`src/rtl/aes_pkg.sv`:
```
// Shared AES round types and helpers: key-size mode, FSM state, last-round
// constants, FIPS-197 byte indexing and the GF(2^8) S-box/multiply functions.
// No ports; imported by aes_round_radix and aes_mixcol_word.
package aes_pkg;

  typedef enum logic [1:0] {
    MODE_AES128     = 2'b00,
    MODE_AES192     = 2'b01,
    MODE_AES256     = 2'b10,
    MODE_AES256_ALT = 2'b11
  } aes_mode_e;

  typedef enum logic [1:0] {
    ST_IDLE = 2'd0,
    ST_SUB  = 2'd1,
    ST_ARK  = 2'd2,
    ST_OUT  = 2'd3
  } aes_state_e;

  localparam logic [3:0] LAST_ROUND_128 = 4'd10;
  localparam logic [3:0] LAST_ROUND_192 = 4'd12;
  localparam logic [3:0] LAST_ROUND_256 = 4'd14;

  function automatic logic [3:0] last_round(input aes_mode_e m);
    logic [3:0] r;
    case (m)
      MODE_AES128: r = LAST_ROUND_128;
      MODE_AES192: r = LAST_ROUND_192;
      default:     r = LAST_ROUND_256;
    endcase
    return r;
  endfunction

  // Byte idx of the state, byte 0 in the top 8 bits (column-major order).
  function automatic logic [7:0] state_byte(input logic [127:0] s, input logic [3:0] idx);
    logic [127:0] t;
    t = s << {idx, 3'b000};
    return t[127:120];
  endfunction

  // ShiftRows: output (row r, col c) comes from input (row r, col c+r mod 4).
  function automatic logic [3:0] shift_rows_src(input logic [3:0] idx);
    logic [1:0] r;
    logic [1:0] c;
    r = idx[1:0];
    c = idx[3:2];
    return {c + r, r};
  endfunction

  function automatic logic [7:0] xtime(input logic [7:0] a);
    return {a[6:0], 1'b0} ^ (a[7] ? 8'h1b : 8'h00);
  endfunction

  function automatic logic [7:0] gf_mul(input logic [7:0] a, input logic [7:0] b);
    logic [7:0] p;
    logic [7:0] aa;
    p  = 8'h00;
    aa = a;
    for (int i = 0; i < 8; i++) begin
      if (b[i]) p = p ^ aa;
      aa = xtime(aa);
    end
    return p;
  endfunction

  // Inverse as x^254 (x^2 * x^4 * ... * x^128), which also maps 0 to 0,
  // followed by the affine transform written as byte rotations.
  function automatic logic [7:0] sbox(input logic [7:0] x);
    logic [7:0] p;
    logic [7:0] inv;
    p   = x;
    inv = 8'h01;
    for (int i = 1; i < 8; i++) begin
      p   = gf_mul(p, p);
      inv = gf_mul(inv, p);
    end
    return inv ^ {inv[6:0], inv[7]} ^ {inv[5:0], inv[7:6]} ^
           {inv[4:0], inv[7:5]} ^ {inv[3:0], inv[7:4]} ^ 8'h63;
  endfunction

endpackage

```
`src/rtl/aes_mixcol_word.sv`:
```
// Purpose: MixColumns for one column from S-boxed bytes and their {02}/{03} products.
// Latency: combinational. Backpressure: none (pure function).
// Ports: s_in/m2_in/m3_in indexed by row 0..3; col_out = {row0,row1,row2,row3}.
module aes_mixcol_word
  import aes_pkg::*;
(
  input  logic [3:0][7:0] s_in,
  input  logic [3:0][7:0] m2_in,
  input  logic [3:0][7:0] m3_in,
  output logic [31:0]     col_out
);

  logic [7:0] r0, r1, r2, r3;

  assign r0 = m2_in[0] ^ m3_in[1] ^ s_in[2]  ^ s_in[3];
  assign r1 = s_in[0]  ^ m2_in[1] ^ m3_in[2] ^ s_in[3];
  assign r2 = s_in[0]  ^ s_in[1]  ^ m2_in[2] ^ m3_in[3];
  assign r3 = m3_in[0] ^ s_in[1]  ^ s_in[2]  ^ m2_in[3];

  assign col_out = {r0, r1, r2, r3};

endmodule

```
`src/rtl/aes_round_radix.sv`:
```
// Purpose: one AES encryption round, BYTES_PER_CYCLE state bytes per SUB cycle.
// Latency: 16/BYTES_PER_CYCLE+2 cycles for rounds 1..LAST, 2 otherwise; one job in flight.
// Backpressure: result held in OUT until out_ready; in_ready only in IDLE or OUT&out_ready.
// Ports: clk/rst_n (sync, active-low); in_valid/in_ready with mode, round, data_in,
// round_key; out_valid/out_ready with data_out and round_err.
module aes_round_radix
  import aes_pkg::*;
#(
  parameter int BYTES_PER_CYCLE = 1
) (
  input  logic         clk,
  input  logic         rst_n,
  input  logic         in_valid,
  output logic         in_ready,
  input  logic [1:0]   mode,
  input  logic [3:0]   round,
  input  logic [127:0] data_in,
  input  logic [127:0] round_key,
  output logic         out_valid,
  input  logic         out_ready,
  output logic [127:0] data_out,
  output logic         round_err
);

  if (BYTES_PER_CYCLE != 1 && BYTES_PER_CYCLE != 2 && BYTES_PER_CYCLE != 4) begin : g_bpc_illegal
    $error("aes_round_radix: BYTES_PER_CYCLE must be 1, 2 or 4");
  end

  aes_state_e      state_q, state_d;
  logic [3:0]      cnt_q, cnt_d;
  logic [127:0]    in_q, in_d;
  logic [127:0]    key_q, key_d;
  logic [3:0][31:0] work_q, work_d;
  logic            sub_q, sub_d;
  logic            final_q, final_d;
  logic            err_q, err_d;
  logic [127:0]    data_out_q, data_out_d;
  logic            round_err_q, round_err_d;
  logic            out_valid_q, out_valid_d;
  logic [3:0][7:0] col_s_q, col_s_d;
  logic [3:0][7:0] col_m2_q, col_m2_d;
  logic [3:0][7:0] col_m3_q, col_m3_d;

  logic [7:0]  lane_s  [BYTES_PER_CYCLE];
  logic [7:0]  lane_m2 [BYTES_PER_CYCLE];
  logic [7:0]  lane_m3 [BYTES_PER_CYCLE];
  logic [31:0] mixed;
  logic [31:0] shifted;
  logic [1:0]  last_row;
  logic        col_done;
  logic        accept;
  logic [3:0]  job_last;

  assign in_ready  = (state_q == ST_IDLE) | ((state_q == ST_OUT) & out_ready);
  assign accept    = in_valid & in_ready;
  assign out_valid = out_valid_q;
  assign data_out  = data_out_q;
  assign round_err = round_err_q;
  assign job_last  = last_round(aes_mode_e'(mode));

  // Lane k handles output byte cnt+k: fetch its ShiftRows source, S-box it,
  // and form the {02}/{03} products MixColumns will need.
  for (genvar k = 0; k < BYTES_PER_CYCLE; k++) begin : g_lane
    logic [3:0] idx;
    assign idx        = cnt_q + 4'(k);
    assign lane_s[k]  = sbox(state_byte(in_q, shift_rows_src(idx)));
    assign lane_m2[k] = xtime(lane_s[k]);
    assign lane_m3[k] = lane_m2[k] ^ lane_s[k];
  end

  // Column staging: this cycle's lanes merged over the partially filled column.
  always_comb begin
    col_s_d  = col_s_q;
    col_m2_d = col_m2_q;
    col_m3_d = col_m3_q;
    if (state_q == ST_SUB) begin
      for (int k = 0; k < BYTES_PER_CYCLE; k++) begin
        col_s_d[cnt_q[1:0] + 2'(k)]  = lane_s[k];
        col_m2_d[cnt_q[1:0] + 2'(k)] = lane_m2[k];
        col_m3_d[cnt_q[1:0] + 2'(k)] = lane_m3[k];
      end
    end
  end

  // The column is complete when the highest lane lands on row 3.
  assign last_row = cnt_q[1:0] + 2'(BYTES_PER_CYCLE - 1);
  assign col_done = (last_row == 2'd3);
  assign shifted  = {col_s_d[0], col_s_d[1], col_s_d[2], col_s_d[3]};

  aes_mixcol_word u_mixcol (
    .s_in    (col_s_d),
    .m2_in   (col_m2_d),
    .m3_in   (col_m3_d),
    .col_out (mixed)
  );

  always_comb begin
    state_d     = state_q;
    cnt_d       = cnt_q;
    in_d        = in_q;
    key_d       = key_q;
    work_d      = work_q;
    sub_d       = sub_q;
    final_d     = final_q;
    err_d       = err_q;
    data_out_d  = data_out_q;
    round_err_d = round_err_q;
    out_valid_d = out_valid_q;

    case (state_q)
      ST_IDLE: ;
      ST_SUB: begin
        cnt_d = cnt_q + 4'(BYTES_PER_CYCLE);
        if (col_done) begin
          // work_q[3] is column 0 (most significant word).
          work_d[2'd3 - cnt_q[3:2]] = final_q ? shifted : mixed;
        end
        if (cnt_q == 4'(16 - BYTES_PER_CYCLE)) state_d = ST_ARK;
      end
      ST_ARK: begin
        data_out_d  = (sub_q ? work_q : in_q) ^ key_q;
        round_err_d = err_q;
        out_valid_d = 1'b1;
        state_d     = ST_OUT;
      end
      ST_OUT: begin
        if (out_ready) begin
          out_valid_d = 1'b0;
          state_d     = ST_IDLE;
        end
      end
      default: state_d = ST_IDLE;
    endcase

    // Acceptance overrides OUT -> IDLE so a new job starts with no bubble.
    if (accept) begin
      in_d    = data_in;
      key_d   = round_key;
      cnt_d   = 4'd0;
      err_d   = (round > job_last);
      final_d = (round == job_last);
      sub_d   = (round != 4'd0) && (round <= job_last);
      state_d = sub_d ? ST_SUB : ST_ARK;
    end
  end

  always_ff @(posedge clk) begin
    if (!rst_n) begin
      state_q     <= ST_IDLE;
      cnt_q       <= '0;
      in_q        <= '0;
      key_q       <= '0;
      work_q      <= '0;
      sub_q       <= 1'b0;
      final_q     <= 1'b0;
      err_q       <= 1'b0;
      data_out_q  <= '0;
      round_err_q <= 1'b0;
      out_valid_q <= 1'b0;
      col_s_q     <= '0;
      col_m2_q    <= '0;
      col_m3_q    <= '0;
    end else begin
      state_q     <= state_d;
      cnt_q       <= cnt_d;
      in_q        <= in_d;
      key_q       <= key_d;
      work_q      <= work_d;
      sub_q       <= sub_d;
      final_q     <= final_d;
      err_q       <= err_d;
      data_out_q  <= data_out_d;
      round_err_q <= round_err_d;
      out_valid_q <= out_valid_d;
      col_s_q     <= col_s_d;
      col_m2_q    <= col_m2_d;
      col_m3_q    <= col_m3_d;
    end
  end

endmodule
```
`config.mk`:
```
export PLATFORM = ihp-sg13g2
export DESIGN_NAME = aes_round_radix
export DESIGN_NICKNAME = d
export VERILOG_FILES = /design/src/rtl/aes_pkg.sv /design/src/rtl/aes_mixcol_word.sv /design/src/rtl/aes_round_radix.sv
export SDC_FILE = /design/constraint.sdc
export NUM_CORES = 2
export LEC_CHECK = 0
export ABC_AREA = 1
export BUFFER_PORTS_ARGS = -buffer_cell sg13g2_buf_4
export CORE_UTILIZATION = 30
export DETAILED_ROUTE_END_ITERATION = 7
export PLACE_DENSITY = 0.49
export SLEW_MARGIN = 25
export SYNTH_ARGS = -nofsm -noshare
export SYNTH_HDL_FRONTEND = slang
export SYNTH_SLANG_ARGS = --single-unit
```
`constraint.sdc`:
```
create_clock -name clk -period 12.3 [get_ports clk]
set_input_delay 0.615 -clock clk [delete_from_list [all_inputs] [get_ports clk]]
set_output_delay 0.615 -clock clk [all_outputs]
set_load 0.005 [all_outputs]
```
# --- Word-level counts from Yosys, hierarchy flattened ---
# Cells that the tools add are included.
totals:
  regBits: 619
  latchBits: 0
  ramBits: 0
  mem_bits_ro: 0
  wordCells: 496
  n_memories: 0
op_classes:
  add_sub_neg: 3
  mul: 0
  div_mod_pow: 0
  n_lt_le_gt_ge: 6
  eq_ne: 10
  shifts: 1
  n_mux: 225
  bitwise: 213
  reduce_logical: 12
ops:
  columns: ["op", "n"]
  rows:
  - ["8-bit XOR", 108]
  - ["8-bit 2-to-1 mux", 106]
  - ["8-bit by 5-bit XOR with 8-bit output", 92]
  - ["5-bit 2-to-1 mux", 93]
  - ["32-bit 2-to-1 mux", 5]
  - ["128-bit bitwise mux", 1]
  - ["128-bit 2-to-1 mux", 1]
  - ["128-bit by 7-bit << shifter with 128-bit output", 1]
  - ["128-bit XOR", 1]
  - ["32-bit bitwise mux", 3]
  - ["32-bit demux with 2-bit select", 1]
  - ["8-bit demux with 2-bit select", 1]
  - ["2-bit 2-to-1 mux", 5]
  - ["4-bit nonzero test", 2]
  - ["7-bit 2-to-1 mux", 1]
  - ["1-bit NOT, first input constant", 7]
  - ["2-bit == test, second input constant", 3]
  - ["2-bit by 3-bit < comparator with 1-bit output, second input constant", 2]
  - ["6-bit 2-to-1 mux", 1]
  - ["2-bit one-hot mux with 3 select lines", 1]
  - ["3-bit one-hot mux with 2 select lines", 1]
  - ["4-bit by 1-bit adder with 4-bit output, second input constant", 1]
  - ["2-bit by 1-bit == test with 1-bit output, second input constant", 2]
  - ["4-bit == test", 1]
  - ["23 further kinds", 30]

# --- Logic depth before layout (Yosys ltp) ---
logic_depth:
  ltp_word: 143
  depth_mapped: 139

# --- Cells and area by module ---
# A second synthesis with hierarchy kept.
unflattened:
  hier_cells: 6409
  area_unflattened_um2: 83926.5
modules_own_cells:
  columns: ["module", "instances", "cells_per_inst", "area_each_um2"]
  rows:
  - ["aes_round_radix", 1, 6185, 81371.8]
  - ["aes_mixcol_word", 1, 224, 2554.7]

# --- Worst setup path after synthesis ---
# No wires, ideal clock.
synth_timing:
  kind: "reg-to-reg"
  from: "register cnt_q[0]"
  to: "register work_q[4] (netlist bit)"
  setup_ns: 0.127
  t_arrival_ns: 8.793
  slack_ns: 3.380
  stages_incl_launch_ff: 115
  synth_period_minus_slack_ns: 8.920
  cell_sequence: "dfrbpq_1 > buf_8 > buf_16 > xnor2_1 > buf_8 > buf_8 > a21oi_1 > nand2_2 > nor2b_1 > nor2_2 > buf_4 > nand2_1 > nand2_1 > nand2_2 > a21oi_1 > nand3_1 > nand2_1 > nand2_1 > [... 79 more ...] > nand3_1 > nand2_2 > nand3_1 > nand2_2 > nand2b_1 > nand3_1 > nand2_2 > buf_8 > nand2_2 > buf_8 > nand3_1 > buf_8 > nand3_1 > nand2_1 > nand2_1 > nand3_1 > nand2_2 > a21oi_1"
synth_between:
  elab_chain_len: 140
synth_lines:
  columns: ["element", "line", "text"]
  rows:
  - ["start, declared", "aes_round_radix.sv:30", "logic [3:0] cnt_q, cnt_d;"]
  - ["start signal, assigned", "aes_round_radix.sv:165", "cnt_q <= cnt_d;"]
  - ["2-bit adder", "aes_pkg.sv:47", "return {c + r, r};"]
  - ["128-bit by 7-bit << shifter with 128-bit output", "aes_pkg.sv:37", "t = s << {idx, 3'b000};"]
  - ["5-bit 2-to-1 mux", "aes_pkg.sv:51", "return {a[6:0], 1'b0} ^ (a[7] ? 8'h1b : 8'h00);"]
  - ["8-bit by 5-bit XOR with 8-bit output", "aes_pkg.sv:51", null]
  - ["8-bit XOR", "aes_pkg.sv:60", "if (b[i]) p = p ^ aa;"]
  - ["8-bit 2-to-1 mux", "aes_pkg.sv:60", null]
  - ["8-bit XOR", "aes_pkg.sv:60", null]
  - ["8-bit 2-to-1 mux", "aes_pkg.sv:60", null]
  - ["[... 122 more ...]", null, null]
  - ["5-bit 2-to-1 mux", "aes_pkg.sv:51", null]
  - ["8-bit by 5-bit XOR with 8-bit output", "aes_pkg.sv:51", null]
  - ["8-bit XOR", "aes_round_radix.sv:68", "assign lane_m3[k] = lane_m2[k] ^ lane_s[k];"]
  - ["32-bit bitwise mux", "aes_round_radix.sv:80", "col_m3_d[cnt_q[1:0] + 2'(k)] = lane_m3[k];"]
  - ["32-bit 2-to-1 mux", "aes_round_radix.sv:76", "if (state_q == ST_SUB) begin"]
  - ["8-bit XOR (3 in series)", "aes_mixcol_word.sv:18", "assign r3 = m3_in[0] ^ s_in[1] ^ s_in[2] ^ m2_in[3];"]
  - ["32-bit 2-to-1 mux", "aes_round_radix.sv:116", "work_d[2'd3 - cnt_q[3:2]] = final_q ? shifted : mixed;"]
  - ["128-bit bitwise mux", "aes_round_radix.sv:116", null]
  - ["end signal, assigned", "aes_round_radix.sv:168", "work_q <= work_d;"]
  - ["end, declared", "aes_round_radix.sv:33", "logic [3:0][31:0] work_q, work_d;"]
# Parallel ways exist; a longest one is shown, timed or not.
# A chain may end at the register's enable or synchronous reset.

# --- Worst setup path in the final report ---
layout_timing:
  from: "register cnt_q[0]"
  to: "register work_q[52] (netlist bit)"
layout_between:
  elab_chain_len: 139
layout_lines:
  columns: ["element", "line", "text"]
  rows:
  - ["2-bit adder", "aes_pkg.sv:47", null]
  - ["128-bit by 7-bit << shifter with 128-bit output", "aes_pkg.sv:37", null]
  - ["5-bit 2-to-1 mux", "aes_pkg.sv:51", null]
  - ["8-bit by 5-bit XOR with 8-bit output", "aes_pkg.sv:51", null]
  - ["8-bit XOR", "aes_pkg.sv:60", null]
  - ["8-bit 2-to-1 mux", "aes_pkg.sv:60", null]
  - ["8-bit XOR", "aes_pkg.sv:60", null]
  - ["8-bit 2-to-1 mux", "aes_pkg.sv:60", null]
  - ["[... 122 more ...]", null, null]
  - ["5-bit 2-to-1 mux", "aes_pkg.sv:51", null]
  - ["8-bit by 5-bit XOR with 8-bit output", "aes_pkg.sv:51", null]
  - ["32-bit bitwise mux / 8-bit XOR (equally long branches)", "aes_round_radix.sv:79, aes_round_radix.sv:68", null]
  - ["32-bit 2-to-1 mux / 32-bit bitwise mux (equally long branches)", "aes_round_radix.sv:76, aes_round_radix.sv:80", null]
  - ["8-bit XOR / 32-bit 2-to-1 mux (equally long branches)", "aes_mixcol_word.sv:16, aes_round_radix.sv:76", null]
  - ["8-bit XOR (2 in series)", "aes_mixcol_word.sv:16", "assign r1 = s_in[0] ^ m2_in[1] ^ m3_in[2] ^ s_in[3];"]
  - ["32-bit 2-to-1 mux", "aes_round_radix.sv:116", null]
  - ["128-bit bitwise mux", "aes_round_radix.sv:116", null]
# Parallel ways exist; a longest one is shown, timed or not.

==> results.txt <==
The data required time of the critical path came out at 12.52 ns. The number of hold buffers added after cts is 0. The kind of capture point of the worst setup path is a flop. For this run, the slowest stage of the critical path takes 0.25 ns. Counting instances, the worst hold path has a depth of 2. The net count of the finished layout is 8081.

The maximum net fanout on the critical path is 8. The critical path is of the reg2reg type. The count of inserted antenna diode cells came out at 0. The number of register bits inferred by synthesis is 619. The flow ran to the end, but the final reports show violations. The fill cell instance count of the final layout came out at 19100.

The clock-pin slew of the registers on the worst-case setup and hold paths is 0.02 ns. The overall die area is 325000 um2. The global routing usage summed across all routing layers is 0.0935.

Setup violations remaining at the end of the flow were counted as 0. For this run, the number of Yosys warnings is 1. The arrival time of the worst setup path is 11.51 ns. The synthesized design spends more area on one cell type than any other, namely sg13g2_dfrbpq_1. The multi-input gate area in the final layout came out at 45200 um2.

The reg-to-reg startpoint is cnt_q[0]. After layout, the minimum clock period comes to 11.29 ns. The half-perimeter wire length after placement is 204000 um. For this run, the top clock speed supported by timing is 0.0886 GHz.

Measured along the x axis, the die boundary spans 570 um. Entering global routing, the biggest net connects 17 pins. The H-tree was split into 4 levels. The final count of pins violating max slew came out at 0. The finished layout cell area came out at 98800 um2. The number of unique standard cell types used by synthesis came out at 38. The sequential cells in the finished layout cover a total of 30300 um2. The number of hold violations in the final report is 0. Among the stages of the critical path, the cell type that occurs most often is sg13g2_nand2_1. Setup total negative slack on the finished layout was measured at 0 ns.

The startpoint identified for the worst hold timing path is err_q. The worst-margin pin slew is 0.737 ns. The depth of the worst register-to-register path came out at 113. The initial cell density of the core is 0.301.

The number of vias per cell came out at 5.62. The total detailed-routing wirelength came out at 242000 um. The first routing iteration left 2264 violations.

The routed layout has 44000 vias. The number of optimization iterations in the first detailed-route pass is 5. The number of rows in the core area is 141. The headroom to the max-slew limit is 0.706. The setup slack of the worst register-to-register path is 1.01 ns. The area added between synthesis and finish is 15.0%. On the critical path, the stage with the largest delay is an instance of sg13g2_dfrbpq_2. Of the post-synthesis cell area, the dominant cell type holds 0.353. Ranked by total cell area, the synthesized netlist is headed by sg13g2_dfrbpq_1 35%, sg13g2_nand2_1 14%, sg13g2_xnor2_1 9.8%. The library cell used most frequently in the layout, excluding fill and tap cells, is sg13g2_nand2_1. The part of the cycle the worst path needs came out at 0.918.

The number of max-fanout violations in the final report is 1. The first-pass GRT wire length came out at 346000 um. The number of antenna violations at the first check in global routing is 0. The routed length per instance came out at 31.0 um. The placeable core area came out at 285000 um2.

The cell sitting at the root of the clock tree is a sg13g2_buf_16. The flow inserted 0 tap cells. Counting along the longest clock path gives a buffer depth of 3. The sink count of the clock tree came out at 619. The CTS buffer count came out at 95. The final reports fail on fanout limit. The number of port buffers came out at 396. The remaining antenna violation count after routing is 0. After detailed placement, the total cell area comes to 93100 um2. For hold timing, the worst endpoint is round_err.

At the end of routability-driven placement, the weighted congestion stood at 0.542. The max-cap check violation count is 0. The kind of launch point of the worst setup path is a flop.

The height of the die came out at 570 um. The total I/O pin count is 397. In the synthesized netlist, the number of instances is 6464.

The final routed DRC violation total is 0. The TritonCTS clock tree is done. The final setup skew came out at 0.0268 ns. The synthesized area per cell came out at 13.3 um2. The fraction of final layout cells with drive strength greater than 1 came out at 0.142. The sequential-to-total area share from yosys stat is 0.353. In this run the cell area of the synthesized design comes to 85900 um2.

The top cell types in the final layout, fill and taps aside, are 1591 x sg13g2_nand2_1, 700 x sg13g2_o21ai_1, 619 x sg13g2_tiehi, 618 x sg13g2_dfrbpq_1, 579 x sg13g2_xnor2_1. The clock latency on the worst-skew pair is 0.36 ns. In this run the critical register-to-register path is captured at work_q[52]. The classification of the worst-slack hold path is reg2reg. The global route total overflow is 0. The number of global-route vias before repair was 44100.
-- cells by family (layout without fill, tap and decap cells) --
logic type                Yosys count  count (layout)  share of synthesized area
AOI/OAI and AO/OA                1047            1047                      0.113
buffers and inverters             975            1709                      0.121
muxes                               1               1                   0.000211
other                               1             619                  0.0000845
and+or+nand+nor                  3138            3138                      0.297
xor gates and xnor gates          683             683                      0.115
DFF                               619             619                      0.353
-- how the worst max path moves through the flow --
stage	depth (start not counted)	start	endpoint
3_5_place_dp	92	cnt_q[0]	work_q[92]
3_3_place_gp	89	cnt_q[0]	work_q[92]
5_1_grt	104	cnt_q[0]	work_q[52]
4_1_cts	95	cnt_q[0]	work_q[124]
6_report	113	cnt_q[0]	work_q[52]
2_1_floorplan	114	cnt_q[0]	work_q[4]
-- routing by layer --
layer / part of all wire / routed length [um] / up-vias / GRT usage
Metal1: - / - / 22900 / -
Metal2: 0.51 / 123000 / 20100 / 0.222
Metal3: 0.45 / 110000 / 984 / 0.155
Metal4: 0.037 / 8980 / 6 / 0.00247
Metal5: 0.00041 / 100 / - / 0
-- metrics by stage --
| stage | cells | setup slack [ns] | hold WS (ns) | util |
|---|---|---|---|---|
| global route | 7816 | -0.0414 | 0.270 | 0.347 |
| detailed placement | 7587 | 0.0119 | 0.296 | 0.327 |
| floorplan | 7082 | 3.38 | 0.268 | - |
| global placement | 7587 | 0.130 | 0.285 | 0.327 |
| CTS | 7687 | 0.100 | 0.252 | 0.342 |
| finish | 7816 | 1.01 | 0.302 | 0.347 |
-- registers in the layout, summed over array words and instances (netlist names), 2 cells and up --
signal / count
in_q: 128
state_q: 2
work_q: 128
key_q: 128
cnt_q: 4
col_m3_q: 32
data_out: 128
col_m2_q: 32
col_s_q: 32
-- cells in the mapped netlist (all sizes together) --
cell type,number
a21o,7
dlygate4sd2,18
dfrbpq,619
or2,2
a221oi,1
nand4,4
o21ai,700
nor2b,50
and3,1
xor2,104
nor2,526
nor3,23
mux2,1
inv,540
nand3,503
tiehi,1
and2,10
a22oi,4
a21oi,335
buf,417
xnor2,579
nand2,1913
nand3b,10
nor4,1
nand2b,95
-- critical path: cells and delay by family (launching register included) --
kind / cells / cell delay (ns)
AOI/OAI and AO/OA: 1 / 0.09
xor gates and xnor gates: 6 / 0.89
buffers and inverters: 17 / 2.23
DFF: 1 / 0.25
and+or+nand+nor: 89 / 7.69
-- area by class of cell --
cell class                 instances  share of cell area
sequential                       619               0.307
clock buffer                      98              0.0450
multi-input combinational       4869               0.458
timing repair buffer            1071               0.113
tie                              619              0.0455
inverter                         540              0.0320
-- repair_timing --
action,CTS,global route
gates cloned,0,0
resized for setup,0,46
setup buffers,2,129
pin swaps,1,60
setup endpoints to repair,4,224
Power is not shown: default switching activity piles up to over one toggle a cycle in this logic, so the estimate is an artifact.
